### src/rtl/pipeline_latch_ctrl.sv
`default_nettype none
// ============================================================================
// Module      : pipeline_latch_ctrl
// Description : Applies the hazard unit's stall/flush controls to the four
//               pipeline boundary registers (IF/ID, ID/EX, EX/MEM, MEM/WB).
//               Owns the PC, the per-stage valid/instr/pc payload, a retire
//               pulse, saturating stall/flush/retire event counters and a
//               sticky protocol error flag for inconsistent stall patterns.
// Ports       :
//   CLK, RST                 clock (rising edge), async active-high reset
//   pc_en                    PC may advance (needs ihit as well)
//   stall_*/flush_*          per-boundary hold / bubble requests
//   pc_next                  next PC from fetch/branch logic
//   ihit, imem_instr         fetch complete strobe and fetched word
//   pc                       current PC
//   <stage>_valid/instr/pc   boundary register contents
//   retire                   registered pulse: instruction left MEM/WB
//   stall_cnt/flush_cnt/
//   retire_cnt               saturating event counters
//   protocol_err             sticky inconsistent-stall flag
// Revision    : 1.0 - initial release
// ============================================================================
module pipeline_latch_ctrl #(
    parameter int              PC_W     = 32,
    parameter int              IW       = 32,
    parameter logic [PC_W-1:0] PC_RESET = '0,
    parameter int              CNT_W    = 16
) (
    input  logic             CLK,
    input  logic             RST,
    input  logic             pc_en,
    input  logic             stall_ifid,
    input  logic             stall_idex,
    input  logic             stall_xmem,
    input  logic             stall_wb,
    input  logic             flush_ifid,
    input  logic             flush_idex,
    input  logic             flush_xmem,
    input  logic             flush_wb,
    input  logic [PC_W-1:0]  pc_next,
    input  logic             ihit,
    input  logic [IW-1:0]    imem_instr,
    output logic [PC_W-1:0]  pc,
    output logic             ifid_valid,
    output logic             idex_valid,
    output logic             exmem_valid,
    output logic             memwb_valid,
    output logic [IW-1:0]    ifid_instr,
    output logic [IW-1:0]    idex_instr,
    output logic [IW-1:0]    exmem_instr,
    output logic [IW-1:0]    memwb_instr,
    output logic [PC_W-1:0]  ifid_pc,
    output logic [PC_W-1:0]  idex_pc,
    output logic [PC_W-1:0]  exmem_pc,
    output logic [PC_W-1:0]  memwb_pc,
    output logic             retire,
    output logic [CNT_W-1:0] stall_cnt,
    output logic [CNT_W-1:0] flush_cnt,
    output logic [CNT_W-1:0] retire_cnt,
    output logic             protocol_err
);

    localparam logic [CNT_W-1:0] C_CNT_ONE = CNT_W'(1);

    logic [PC_W-1:0]  pc_q, pc_d;
    logic             ifid_valid_q, ifid_valid_d, idex_valid_q, idex_valid_d;
    logic             exmem_valid_q, exmem_valid_d, memwb_valid_q, memwb_valid_d;
    logic [IW-1:0]    ifid_instr_q, ifid_instr_d, idex_instr_q, idex_instr_d;
    logic [IW-1:0]    exmem_instr_q, exmem_instr_d, memwb_instr_q, memwb_instr_d;
    logic [PC_W-1:0]  ifid_pc_q, ifid_pc_d, idex_pc_q, idex_pc_d;
    logic [PC_W-1:0]  exmem_pc_q, exmem_pc_d, memwb_pc_q, memwb_pc_d;
    logic             retire_q, retire_d;
    logic [CNT_W-1:0] stall_cnt_q, stall_cnt_d, flush_cnt_q, flush_cnt_d;
    logic [CNT_W-1:0] retire_cnt_q, retire_cnt_d;
    logic             protocol_err_q, protocol_err_d;

    logic w_stall_any, w_flush_any, w_retire, w_lost_instr, w_fetch_while_held;

    always_comb begin
        pc_d = pc_q;
        if (pc_en && ihit) begin
            pc_d = pc_next;
        end

        // IF/ID: a fetch miss on advance inserts a bubble
        if (flush_ifid) begin
            ifid_valid_d = 1'b0;
            ifid_instr_d = '0;
            ifid_pc_d    = '0;
        end else if (stall_ifid) begin
            ifid_valid_d = ifid_valid_q;
            ifid_instr_d = ifid_instr_q;
            ifid_pc_d    = ifid_pc_q;
        end else begin
            ifid_valid_d = ihit;
            ifid_instr_d = ihit ? imem_instr : '0;
            ifid_pc_d    = ihit ? pc_q : '0;
        end

        // Invalid stages always carry zero payload, so a plain copy moves
        // bubbles downstream correctly.
        if (flush_idex) begin
            idex_valid_d = 1'b0;
            idex_instr_d = '0;
            idex_pc_d    = '0;
        end else if (stall_idex) begin
            idex_valid_d = idex_valid_q;
            idex_instr_d = idex_instr_q;
            idex_pc_d    = idex_pc_q;
        end else begin
            idex_valid_d = ifid_valid_q;
            idex_instr_d = ifid_instr_q;
            idex_pc_d    = ifid_pc_q;
        end

        if (flush_xmem) begin
            exmem_valid_d = 1'b0;
            exmem_instr_d = '0;
            exmem_pc_d    = '0;
        end else if (stall_xmem) begin
            exmem_valid_d = exmem_valid_q;
            exmem_instr_d = exmem_instr_q;
            exmem_pc_d    = exmem_pc_q;
        end else begin
            exmem_valid_d = idex_valid_q;
            exmem_instr_d = idex_instr_q;
            exmem_pc_d    = idex_pc_q;
        end

        if (flush_wb) begin
            memwb_valid_d = 1'b0;
            memwb_instr_d = '0;
            memwb_pc_d    = '0;
        end else if (stall_wb) begin
            memwb_valid_d = memwb_valid_q;
            memwb_instr_d = memwb_instr_q;
            memwb_pc_d    = memwb_pc_q;
        end else begin
            memwb_valid_d = exmem_valid_q;
            memwb_instr_d = exmem_instr_q;
            memwb_pc_d    = exmem_pc_q;
        end

        w_retire    = memwb_valid_q && !stall_wb && !flush_wb;
        retire_d    = w_retire;
        w_stall_any = stall_ifid | stall_idex | stall_xmem | stall_wb;
        w_flush_any = flush_ifid | flush_idex | flush_xmem | flush_wb;

        stall_cnt_d  = stall_cnt_q;
        flush_cnt_d  = flush_cnt_q;
        retire_cnt_d = retire_cnt_q;
        if (w_stall_any && (stall_cnt_q != '1)) begin
            stall_cnt_d = stall_cnt_q + C_CNT_ONE;
        end
        if (w_flush_any && (flush_cnt_q != '1)) begin
            flush_cnt_d = flush_cnt_q + C_CNT_ONE;
        end
        if (w_retire && (retire_cnt_q != '1)) begin
            retire_cnt_d = retire_cnt_q + C_CNT_ONE;
        end

        // Downstream held while upstream advances over a live instruction:
        // the upstream contents are overwritten and the instruction is lost.
        w_lost_instr = (stall_idex && !stall_ifid && !flush_ifid && ifid_valid_q)
                     | (stall_xmem && !stall_idex && !flush_idex && idex_valid_q)
                     | (stall_wb   && !stall_xmem && !flush_xmem && exmem_valid_q);
        // PC moves on while IF/ID holds: the fetched word is dropped.
        w_fetch_while_held = stall_ifid && pc_en && ihit;
        protocol_err_d = protocol_err_q | w_lost_instr | w_fetch_while_held;
    end

    always_ff @(posedge CLK or posedge RST) begin
        if (RST) begin
            pc_q           <= PC_RESET;
            ifid_valid_q   <= 1'b0;
            idex_valid_q   <= 1'b0;
            exmem_valid_q  <= 1'b0;
            memwb_valid_q  <= 1'b0;
            ifid_instr_q   <= '0;
            idex_instr_q   <= '0;
            exmem_instr_q  <= '0;
            memwb_instr_q  <= '0;
            ifid_pc_q      <= '0;
            idex_pc_q      <= '0;
            exmem_pc_q     <= '0;
            memwb_pc_q     <= '0;
            retire_q       <= 1'b0;
            stall_cnt_q    <= '0;
            flush_cnt_q    <= '0;
            retire_cnt_q   <= '0;
            protocol_err_q <= 1'b0;
        end else begin
            pc_q           <= pc_d;
            ifid_valid_q   <= ifid_valid_d;
            idex_valid_q   <= idex_valid_d;
            exmem_valid_q  <= exmem_valid_d;
            memwb_valid_q  <= memwb_valid_d;
            ifid_instr_q   <= ifid_instr_d;
            idex_instr_q   <= idex_instr_d;
            exmem_instr_q  <= exmem_instr_d;
            memwb_instr_q  <= memwb_instr_d;
            ifid_pc_q      <= ifid_pc_d;
            idex_pc_q      <= idex_pc_d;
            exmem_pc_q     <= exmem_pc_d;
            memwb_pc_q     <= memwb_pc_d;
            retire_q       <= retire_d;
            stall_cnt_q    <= stall_cnt_d;
            flush_cnt_q    <= flush_cnt_d;
            retire_cnt_q   <= retire_cnt_d;
            protocol_err_q <= protocol_err_d;
        end
    end

    assign pc           = pc_q;
    assign ifid_valid   = ifid_valid_q;
    assign idex_valid   = idex_valid_q;
    assign exmem_valid  = exmem_valid_q;
    assign memwb_valid  = memwb_valid_q;
    assign ifid_instr   = ifid_instr_q;
    assign idex_instr   = idex_instr_q;
    assign exmem_instr  = exmem_instr_q;
    assign memwb_instr  = memwb_instr_q;
    assign ifid_pc      = ifid_pc_q;
    assign idex_pc      = idex_pc_q;
    assign exmem_pc     = exmem_pc_q;
    assign memwb_pc     = memwb_pc_q;
    assign retire       = retire_q;
    assign stall_cnt    = stall_cnt_q;
    assign flush_cnt    = flush_cnt_q;
    assign retire_cnt   = retire_cnt_q;
    assign protocol_err = protocol_err_q;

endmodule
`default_nettype wire

### config.mk
export PLATFORM = ihp-sg13g2
export DESIGN_NAME = pipeline_latch_ctrl
export DESIGN_NICKNAME = d
export VERILOG_FILES = /design/src/rtl/pipeline_latch_ctrl.sv
export SDC_FILE = /design/constraint.sdc
export NUM_CORES = 1
export LEC_CHECK = 0
export ABC_AREA = 1
export BUFFER_PORTS_ARGS = -buffer_cell sg13g2_buf_2
export CAP_MARGIN = 5
export CORE_MARGIN = 17
export CORE_UTILIZATION = 48
export DETAILED_ROUTE_END_ITERATION = 10
export PLACE_DENSITY = 0.8
export SLEW_MARGIN = 20
export SYNTH_ARGS = -nofsm -noshare
export SYNTH_HDL_FRONTEND = slang
export SYNTH_SLANG_ARGS = --single-unit
export TNS_END_PERCENT = 20
### constraint.sdc
create_clock -name CLK -period 7.18 [get_ports CLK]
set_input_delay 1.436 -clock CLK [delete_from_list [all_inputs] [get_ports CLK]]
set_output_delay 1.436 -clock CLK [all_outputs]
set_load 0.05 [all_outputs]
==> results.md, run 1 <==
* Yosys top cell area share at 64.71%
* GR Overflow Total at 0
* Top FF cell, synth: dfrbpq_1
* TNS Setup at 0 ps
* CTS sink cnt at 342
* Max Slew Vio Count at 0
* WL per Instance at 30.41 um
* Final Cycle Share at 41.37%
* Max-fanout violation count at 0
* Critical path origin: RST
* Top cell by count, worst path: buf_1
* Skew final at 7.517 ps
* Post-synthesis sequential area ratio at 64.71%
* #FFs+latches synth at 342
* RR Startpoint: stall_cnt[0]$_DFFE_PP0P_
* Critical Path Fanout Max at 8
* Core ar. at 52580 um2
* Netlist cell types at 24
* Largest net degree at the start of global routing at 9
* Required @ worst endpoint at 7310 ps
* Initial Util at 49.24%
* Routability cong. at 0.5941
* Worst path cell trace: buf_2, inv_2, buf_1, buf_1, buf_1, buf_1, buf_1, buf_1, buf_1
* Hold Path Class: reg -> reg
* Pleak at 1490 nW
* DRC at 0
* Num CTS Buffers at 52
* Complex-gate fraction of the synthesized area at 10.58%
* Xor/xnor share of the synthesized area at 1.682%
* Worst-margin pin slew at 602.2 ps
* Hold-critical path depth at 2
* Largest family of logic cells by synthesized area: simple AND/OR/NAND/NOR gates
* CP Class: in -> async
* CTS tree: done
* RSZ-0062 raised after global routing: false
* Worst skew pair latency at 310 ps
* I/O pin cnt at 418
* Final HPWL DP at 50510 um
* Post-CTS Hold Buffers at 0
* Number of global-route vias before repair at 12035
* CTS H-tree lvls at 3
* Max Root-Sink Buffers at 3
* First-pass GRT wire length at 90270 um
* Critical path's largest stage delay at 250 ps
* Area Growth Syn to Fin at 25.70%
* Crit start category: input port
* Total Routing Usage GR at 10.96%
* Critical path data arrival time at 3100 ps
* Net count after synthesis at 1557
* Clk root buf: buf_8
* Number of port buffers at 417
* Die footprint at 70890 um2
* Antenna violations before repair at 0
* Synthesized cell area at 25890 um2
* CP Capture Point: retire_cnt[9]$_DFFE_PP0P_
* Count leader, synth: dfrbpq_1
* Yosys warnings at 1
* Fillcell total at 2557
* Max Freq at 336.7 MHz
* Crit. End Element: async pin
* Tmin final at 2970 ps
* R2R Setup Slk at 4970 ps
* Area contributors post-synth: dfrbpq_1, o21ai_1, nand2_1, nand3_1, inv_1
* Post-CTS Setup Inserts at 0
* Share of layout cells above drive strength 1 at 24.17%
* Final setup fails at 0
* Post-synthesis mux area share at 0%
* Crit-path slowest cell: buf_1
* Via density at 5.896
* CTS clk-pin slew, worst paths at 30 ps
* Post-synth top cells: dfrbpq_1, nand2_1, o21ai_1, inv_1, nand3_1
* R2r worst-path depth at 15
* Max-slew headroom at 75.98%
* Nets at 2108
* Total Routed Length at 61910 um
* CTS resizes at 0
* Hold Vio Cnt, Final at 0
* Util after Layout at 61.90%
* Avg Inst Size Synth at 17.48 um2
* Well tap count at 0
* Starting DRC count in detailed routing at 698
* Cell Pwr Density at 146.5 nW/um2
* Detailed-route via count at 12005
* Largest area contributor in the netlist: dfrbpq_1
* Diode count at 0
* Max VDD drop at 0.004145 V
* Post-DRT Antenna Nets at 0
* Max cap viols at 0
* Cells after Synth at 1481
* Pre-antenna DRT Iters at 5
* Rows at 60
* Status: complete, no violations
* Die Wd at 266.3 um
* Simple-gate share of the synthesized area at 15.68%
* Reg2reg end: stall_cnt[9]$_DFFE_PP0P_
* Die height at 266.3 um
worst max-delay path, delay by kind of cell:
family	cells	cell delay, ps
buf+inv	9	1660
metal layers:
layer   track usage (%)  routed length [um]
Metal5                0                   0
Metal4           0.2250                2346
Metal3            16.84               26770
Metal2            27.88               32790
cell families (layout without fill, tap and decap cells):
group	after synthesis	count (layout)
compound gates	302	302
xor+xnor	30	30
buf+inv	301	856
simple gates	506	506
flops	342	342
through the flow:
step / power, W / hold slack (ps) / area (um2) / setup slack [ps] / std cells
after detailed placement: 0.003190 / 289.7 / 30150 / 3872 / 1978
final: 0.004768 / 292.2 / 32550 / 4210 / 2036
after global routing: 0.004879 / 312.3 / 32550 / 4061 / 2036
after floorplan: 0.003057 / 421.1 / 25890 / 2630 / 1481
after CTS: 0.004775 / 290.6 / 32550 / 4221 / 2036
after global placement: 0.003180 / 283.9 / 30150 / 3940 / 1978
registers in the layout (all words and copies together) (netlist names), 32 cells and up:
name,flops
exmem_instr,32
exmem_pc,32
idex_instr,32
idex_pc,32
ifid_instr,32
ifid_pc,32
memwb_instr,32
memwb_pc,32
pc,32
layout make-up:
| class | instances | area [um2] | share of cell area (%) |
|---|---|---|---|
| sequential | 342 | 16750 | 51.48 |
| multi-input combinational | 838 | 7236 | 22.23 |
| timing repair buffer | 582 | 4981 | 15.30 |
| clock buffer | 57 | 2390 | 7.342 |
| inverter | 216 | 1179 | 3.624 |
| clock inverter | 1 | 7.258 | 0.02230 |
how the worst min path moves through the flow:
stage	from	end	slack (ps)
4_1_cts	idex_instr[30]$_DFFE_PP0P_	exmem_instr[30]$_DFFE_PP0P_	290
3_5_place_dp	memwb_pc[16]$_DFFE_PP0P_	memwb_pc[16]$_DFFE_PP0P_	290
6_report	memwb_instr[30]$_DFFE_PP0P_	memwb_instr[30]$_DFFE_PP0P_	290
5_1_grt	idex_pc[29]$_DFFE_PP0P_	exmem_pc[29]$_DFFE_PP0P_	310
3_3_place_gp	memwb_instr[1]$_DFFE_PP0P_	memwb_instr[1]$_DFFE_PP0P_	280
2_1_floorplan	flush_cnt[15]$_DFFE_PP0P_	flush_cnt[15]$_DFFE_PP0P_	420
report_power, final:
part	switching (W)	internal (W)
Clock	0.000538	0.00106
Combinational	0.000298	0.000128
Sequential	0.0000558	0.00269
layout by cell type (no fill, tap or decap):
| cell type | synthesis | routed |
|---|---|---|
| buf_2 | 3 | 417 |
| dfrbpq_1 | 342 | 342 |
| nand2_1 | 284 | 284 |
| o21ai_1 | 264 | 264 |
| inv_1 | 215 | 214 |
| buf_1 | 73 | 165 |
| nand3_1 | 130 | 130 |
| nor2_1 | 50 | 50 |
| buf_16 | 0 | 48 |
| a21oi_1 | 38 | 38 |
| xnor2_1 | 17 | 17 |
| xor2_1 | 13 | 13 |
| nor2b_1 | 12 | 12 |
| buf_8 | 4 | 9 |
| nor2b_2 | 7 | 7 |
| nand4_1 | 5 | 5 |
| nand2_2 | 4 | 4 |
| nor3_1 | 4 | 4 |
| inv_2 | 1 | 3 |
| nor3_2 | 3 | 3 |
| nand2b_1 | 2 | 2 |
| nor4_1 | 2 | 2 |
| nand3b_1 | 2 | 2 |
| nor2_2 | 1 | 1 |
(Power assumes the default switching activity.)
==> inputs of run 2 (changes only) <==
Settings changed: ABC_AREA 1 to 0, CORE_UTILIZATION 48 to 53, PLACE_DENSITY 0.8 to 0.84.
Clock period 7.18 ns to 3.08 ns, I/O delays scaled along.
==> run 2 against run 1 <==
Against the previous run: core utilization increased by 6.8 points; global-route usage increased by 1.1 points; largest power group unchanged; sequential share of layout area decreased by 0.10 points; highest routed layer is now Metal5; first-iteration DRC count increased by 22%; register-to-register slack got worse by 3300 ps; die area decreased by 8.3%; power increased by 140%; critical path type is now in -> reg; critical path depth decreased by 2; combinational power increased to 2.6 times the previous value; worst hold slack about the same; clock power increased by 130%; largest cell class unchanged; wire length decreased by 0.31%.
==> results.md, run 2 <==
* Yosys warnings at 1
* Placed cell area at 30220 um2
* Pre-antenna DRT Iters at 4
* CTS sink cnt at 342
* Starting DRC count in detailed routing at 852
* Area Growth Syn to Fin at 26.01%
* Hold Startpoint: flush_cnt[13]$_DFFE_PP0P_
* Post-DRT Antenna Nets at 0
* WL per Instance at 32.01 um
* Seq pwr share at 57.3%
* Required @ worst endpoint at 3280 ps
* Total Routed Length at 61720 um
* Number of port buffers at 417
* Cells after Synth at 1370
* TNS Setup at 0 ps
* Critical Path Fanout Max at 8
* Largest area contributor in the netlist: dfrbpq_1
* Max cap viols at 0
* Net count after synthesis at 1446
* Pwr Total at 0.01132 W
* R2R Setup Slk at 1710 ps
* Post-CTS Setup Inserts at 0
* GR Overflow Total at 0
* Hold Vio Cnt, Final at 0
* #FFs+latches synth at 342
* Design area at 32610 um2
* Max VDD drop at 0.01091 V
* Max-slew headroom at 81.85%
* Placed Cells at 1870
* Largest net degree at the start of global routing at 9
* Die Wd at 255.0 um
* NetSw at 0.002197 W
* Total Routing Usage GR at 12.06%
* Most frequent cells in the layout: buf_2, dfrbpq_1, nand2_1
* Area contributors post-synth: dfrbpq_1, a21oi_1, nand2_1, nand2b_1, mux2_1
* Worst skew pair latency at 320 ps
* Number of global-route vias before repair at 11912
* Diode count at 0
* R2r worst-path depth at 4
* Die footprint at 65010 um2
* Top FF cell, synth: dfrbpq_1
* CP Class: in -> reg
* First-pass GRT wire length at 91450 um
* Final HPWL DP at 49530 um
* Crit. End Element: flop
* Hold-critical path depth at 1
* Max Root-Sink Buffers at 3
* CTS H-tree lvls at 3
* Tmin final at 1607 ps
* Reg2reg end: flush_cnt[14]$_DFFE_PP0P_
* Yosys top cell area share at 64.74%
* Internal power at 0.009122 W
* Antenna violations before repair at 0
* Worst-margin pin slew at 455.2 ps
* Worst hold path endpoint: flush_cnt[13]$_DFFE_PP0P_
* Hold Path Class: reg -> reg
* Final Cycle Share at 52.17%
* Netlist cell types at 30
* Post-synth top cells: dfrbpq_1, nand2_1, a21oi_1, nand2b_1, buf_1
* Rows at 57
* Finished Layout Cells at 1928
* Share of layout cells above drive strength 1 at 25.31%
* Critical path data arrival time at 1800 ps
* Detailed-route via count at 11880
* DRC at 0
* Hold WS at 292.0 ps
* Max Freq at 622.3 MHz
* CTS clk-pin slew, worst paths at 30 ps
* Net Sw Frac at 19.41%
* Final setup fails at 0
* Clk root buf: buf_8
* Skew final at 15.43 ps
* RSZ-0062 raised after global routing: false
* Clock Power Share at 32.9%
* RR Startpoint: flush_cnt[0]$_DFFE_PP0P_
* Well tap count at 0
* Post-synthesis sequential area ratio at 64.74%
* Via density at 6.162
* I/O pin cnt at 418
* Crit start category: input port
* Avg Inst Size Synth at 18.89 um2
* Core ar. at 47470 um2
* Status: complete, no violations
* Count leader, synth: dfrbpq_1
* Commonest non-fill, non-tap cell in the layout: buf_2
* CTS tree: done
* Combinational share of power at 9.8%
* Pleak at 1181 nW
* Nets at 2000
* Initial Util at 54.52%
* Cell Pwr Density at 347.1 nW/um2
* Num CTS Buffers at 52
* Max Slew Vio Count at 0
* Post-CTS Hold Buffers at 0
* Synthesized cell area at 25880 um2
* Max-fanout violation count at 0
* CTS resizes at 0
* Die height at 255.0 um
* Routability cong. at 0.6105
==> run 2: how the worst max path moves through the flow <==
| stage | start | to | slack (ps) | cells after the start |
|---|---|---|---|---|
| CTS | stall_ifid | ifid_instr[9]$_DFFE_PP0P_ | 1490 | 7 |
| global placement | stall_ifid | ifid_instr[13]$_DFFE_PP0P_ | 1230 | 7 |
| floorplan | RST | exmem_instr[0]$_DFFE_PP0P_ | 770 | 1 |
| global route | stall_ifid | ifid_instr[9]$_DFFE_PP0P_ | 1420 | 7 |
| finish | stall_ifid | ifid_instr[9]$_DFFE_PP0P_ | 1470 | 7 |
| detailed placement | stall_ifid | ifid_instr[9]$_DFFE_PP0P_ | 1170 | 7 |
==> run 2: per-stage QoR <==
stage               utilization [%]  worst slack (ps)
detailed placement            63.65              1172
finish                        68.70              1473
floorplan                         -             771.7
global route                  68.70              1418
CTS                           68.70              1494
global placement              63.65              1227
==> run 2: worst max-delay path, stage by stage <==
cell and delay [ps]:
buf_2 80, nor2b_1 350, buf_1 200, buf_1 180, buf_1 200, a22oi_1 130, inv_1 40
==> run 2: metal layers <==
layer   part of all wire [%]  wire length (um)  GRT usage [%]
Metal4                   4.2              2607         0.5776
Metal3                    42             26050          17.93
Metal2                    54             33030          31.17
Metal5                 0.047                29              0
==> run 2: power groups by stage <==
stage / Sequential (W) / Clock [W] / Combinational [W]
finish: 0.00649 / 0.00373 / 0.00110
global route: 0.00651 / 0.00389 / 0.00117
global placement: 0.00652 / 0 / 0.00108
CTS: 0.00648 / 0.00373 / 0.00111
detailed placement: 0.00653 / 0 / 0.00110
floorplan: 0.00691 / 0 / 0.000344
==> run 2: layout make-up <==
cell class	instances	area (um2)
clock inverters	1	7.258
flip-flops and latches	342	16750
repair buffers	595	5082
multi-input cells	861	7982
clock buffers	57	2390
inverters	72	397.4
fillers	2053	14860
==> run 2: kinds of logic (layout without fill, tap and decap cells) <==
group	count (synthesis)	in the layout	share of synthesized area [%]
AND/OR/NAND/NOR	508	508	16.23
flip-flops	342	342	64.74
AO/OA/AOI/OAI	298	298	10.93
buffers and inverters	167	725	4.424
multiplexers	42	42	2.945
XOR/XNOR	13	13	0.7292
==> inputs of run 3 (changes only) <==
Clock period 3.08 ns to 1.6 ns, I/O delays scaled along.
==> run 3 against run 2 <==
Against the previous run: combinational power is 95% higher; sequential power rose by 93%; wire length is 0.35% higher; die area unchanged; power increased by 92%; non-clock buffer count increased by 15; final cell count is 0.78% higher; critical path type is now reg -> reg; global-route usage is 0.17 points higher; setup slack worse by 1100 ps; via count up 0.45%; flip-flop and latch count did not move.
==> results.md, run 3 (same netlist as run 2, synthesis figures left out) <==
* Status: complete, no violations
* Hold Startpoint: imem_instr[10]
* Max Root-Sink Buffers at 3
* CTS tree: done
* Max Slew Vio Count at 0
* Post-CTS Hold Buffers at 0
* Max-fanout violation count at 0
* RSZ-0062 raised after global routing: false
* Post-CTS Setup Inserts at 0
* Post-DRT Antenna Nets at 0
* Combinational share of power at 9.8%
* Clock Power Share at 32.8%
* Nets at 2015
* Num CTS Buffers at 52
* Commonest non-fill, non-tap cell in the layout: buf_2
* Crit. End Element: flop
* Final HPWL DP at 49200 um
* CTS sink cnt at 342
* Rows at 57
* Initial Util at 54.52%
* CP Class: reg -> reg
* Total Routing Usage GR at 12.23%
* Pre-antenna DRT Iters at 5
* Share of layout cells above drive strength 1 at 26.20%
* RR Startpoint: stall_cnt[3]$_DFFE_PP0P_
* I/O pin cnt at 418
* Number of port buffers at 417
* Skew final at 7.983 ps
* Hold Path Class: in -> reg
* Critical path data arrival time at 1460 ps
* Crit-path slowest cell: nand4_1
* Crit start category: flop
* First-pass GRT wire length at 92380 um
* Metal4 WL at 2697 um
* Core ar. at 47470 um2
* CTS H-tree lvls at 3
* CTS resizes at 0
* Finished Layout Cells at 1943
* Reg area at 16750 um2
* Placement Setup Slack at 254.9 ps
* DRC at 0
* Die footprint at 65010 um2
* Final setup fails at 0
* Most frequent cells in the layout: buf_2, dfrbpq_1, nand2_1
* Fillcell total at 2064
* PnR worst setup slack at 337.6 ps
* Max Freq at 792.1 MHz
* Buffers and inverters on the worst path at 0
* Well tap count at 0
* Clk root buf: buf_8
* Placed Cells at 1885
* Die height at 255.0 um
* DR WL Metal3 at 25680 um
* Via density at 6.142
* Internal power at 0.01758 W
* Die Wd at 255.0 um
* Max cap viols at 0
* Largest net degree at the start of global routing at 9
* Cell Pwr Density at 663.8 nW/um2
* Worst-margin pin slew at 378.3 ps
* Max-slew headroom at 84.91%
* Net Sw Frac at 19.32%
* TNS Setup at 0 ps
* Tmin final at 1262 ps
* Worst skew pair latency at 310 ps
* Antenna violations before repair at 0
* NetSw at 0.004210 W
* Area Growth Syn to Fin at 26.84%
* Detailed-route via count at 11934
* Hold Vio Cnt, Final at 0
* Seq pwr share at 57.4%
* Pleak at 1163 nW
* Metal2 wire length at 33550 um
* GR Overflow Total at 0
* Diode count at 0
* Max VDD drop at 0.01057 V
* Required @ worst endpoint at 1800 ps
* CTS clk-pin slew, worst paths at 30 ps
* Kind of cell adding the most delay to the critical path: simple AND/OR/NAND/NOR gates
* Number of global-route vias before repair at 11951
* Critical path origin: stall_cnt[3]$_DFFE_PP0P_
* Critical Path Fanout Max at 7
* Worst path cell trace: nand4_1, nor3_2, nand3_1, mux2_1
* WL per Instance at 31.87 um
* Total Routed Length at 61930 um
* Area occupied by multi-input gates at 7982 um2
* Critical path's largest stage delay at 310 ps
* Routability cong. at 0.6190
* Starting DRC count in detailed routing at 915
* Final Cycle Share at 78.90%
[run 3: cell count changes in the layout (fill, tap and decap cells not counted)]
cell   change
buf_2     +15
buf_1      -6
buf_4      +3
buf_8      +3
inv_4      -1
inv_8      +1
[run 3: worst reg2reg max path, stage delays in order, from the launching register on]
cell and delay [ps]:
dfrbpq_1 250, nand4_1 310, nor3_2 290, nand3_1 150
mux2_1 150
[run 3: area by class of cell]
cell class / count / area share [%]
repair buffers: 610 / 16.11
flip-flops and latches: 342 / 51.04
clock buffers: 57 / 7.279
multi-input cells: 861 / 24.31
inverters: 72 / 1.233
clock inverters: 1 / 0.02211
[run 3: final timing paths]
kind / to / slack (ps) / cells past startpoint
worst max register to register: stall_cnt[14]$_DFFE_PP0P_ / 340 / 4
worst max-delay path: stall_cnt[14]$_DFFE_PP0P_ / 340 / 4
worst min register to register: memwb_instr[25]$_DFFE_PP0P_ / 290 / 2
max in group asynchronous: retire_cnt[15]$_DFFE_PP0P_ / 800 / 5
worst min-delay path: ifid_instr[10]$_DFFE_PP0P_ / 180 / 3
min in group asynchronous: idex_pc[16]$_DFFE_PP0P_ / 340 / 3
[run 3: power groups by stage]
stage	Clock, W	Combinational, W	Sequential [W]
after floorplan	0	0.000663	0.0133
after global routing	0.00748	0.00227	0.0125
after detailed placement	0	0.00214	0.0126
final	0.00714	0.00215	0.0125
after CTS	0.00718	0.00215	0.0125
after global placement	0	0.00209	0.0126
[run 3: per-stage QoR]
stage               hold slack [ps]  util (%)  instance area, um2  total power (W)
finish                        180.8     69.15               32830          0.02179
global placement              281.2     64.10               30430          0.01464
global route                  140.0     69.15               32830          0.02230
CTS                           147.5     69.15               32830          0.02182
detailed placement            284.2     64.10               30430          0.01472
floorplan                     416.6         -               25890          0.01393
[run 3: routing by layer]
layer	vias up	GRT usage, %	part of all wire (%)
Metal1	5985	-	-
Metal2	5598	32.28	54
Metal3	351	17.76	41
Metal4	0	0.4581	4.4
Metal5	-	0	0
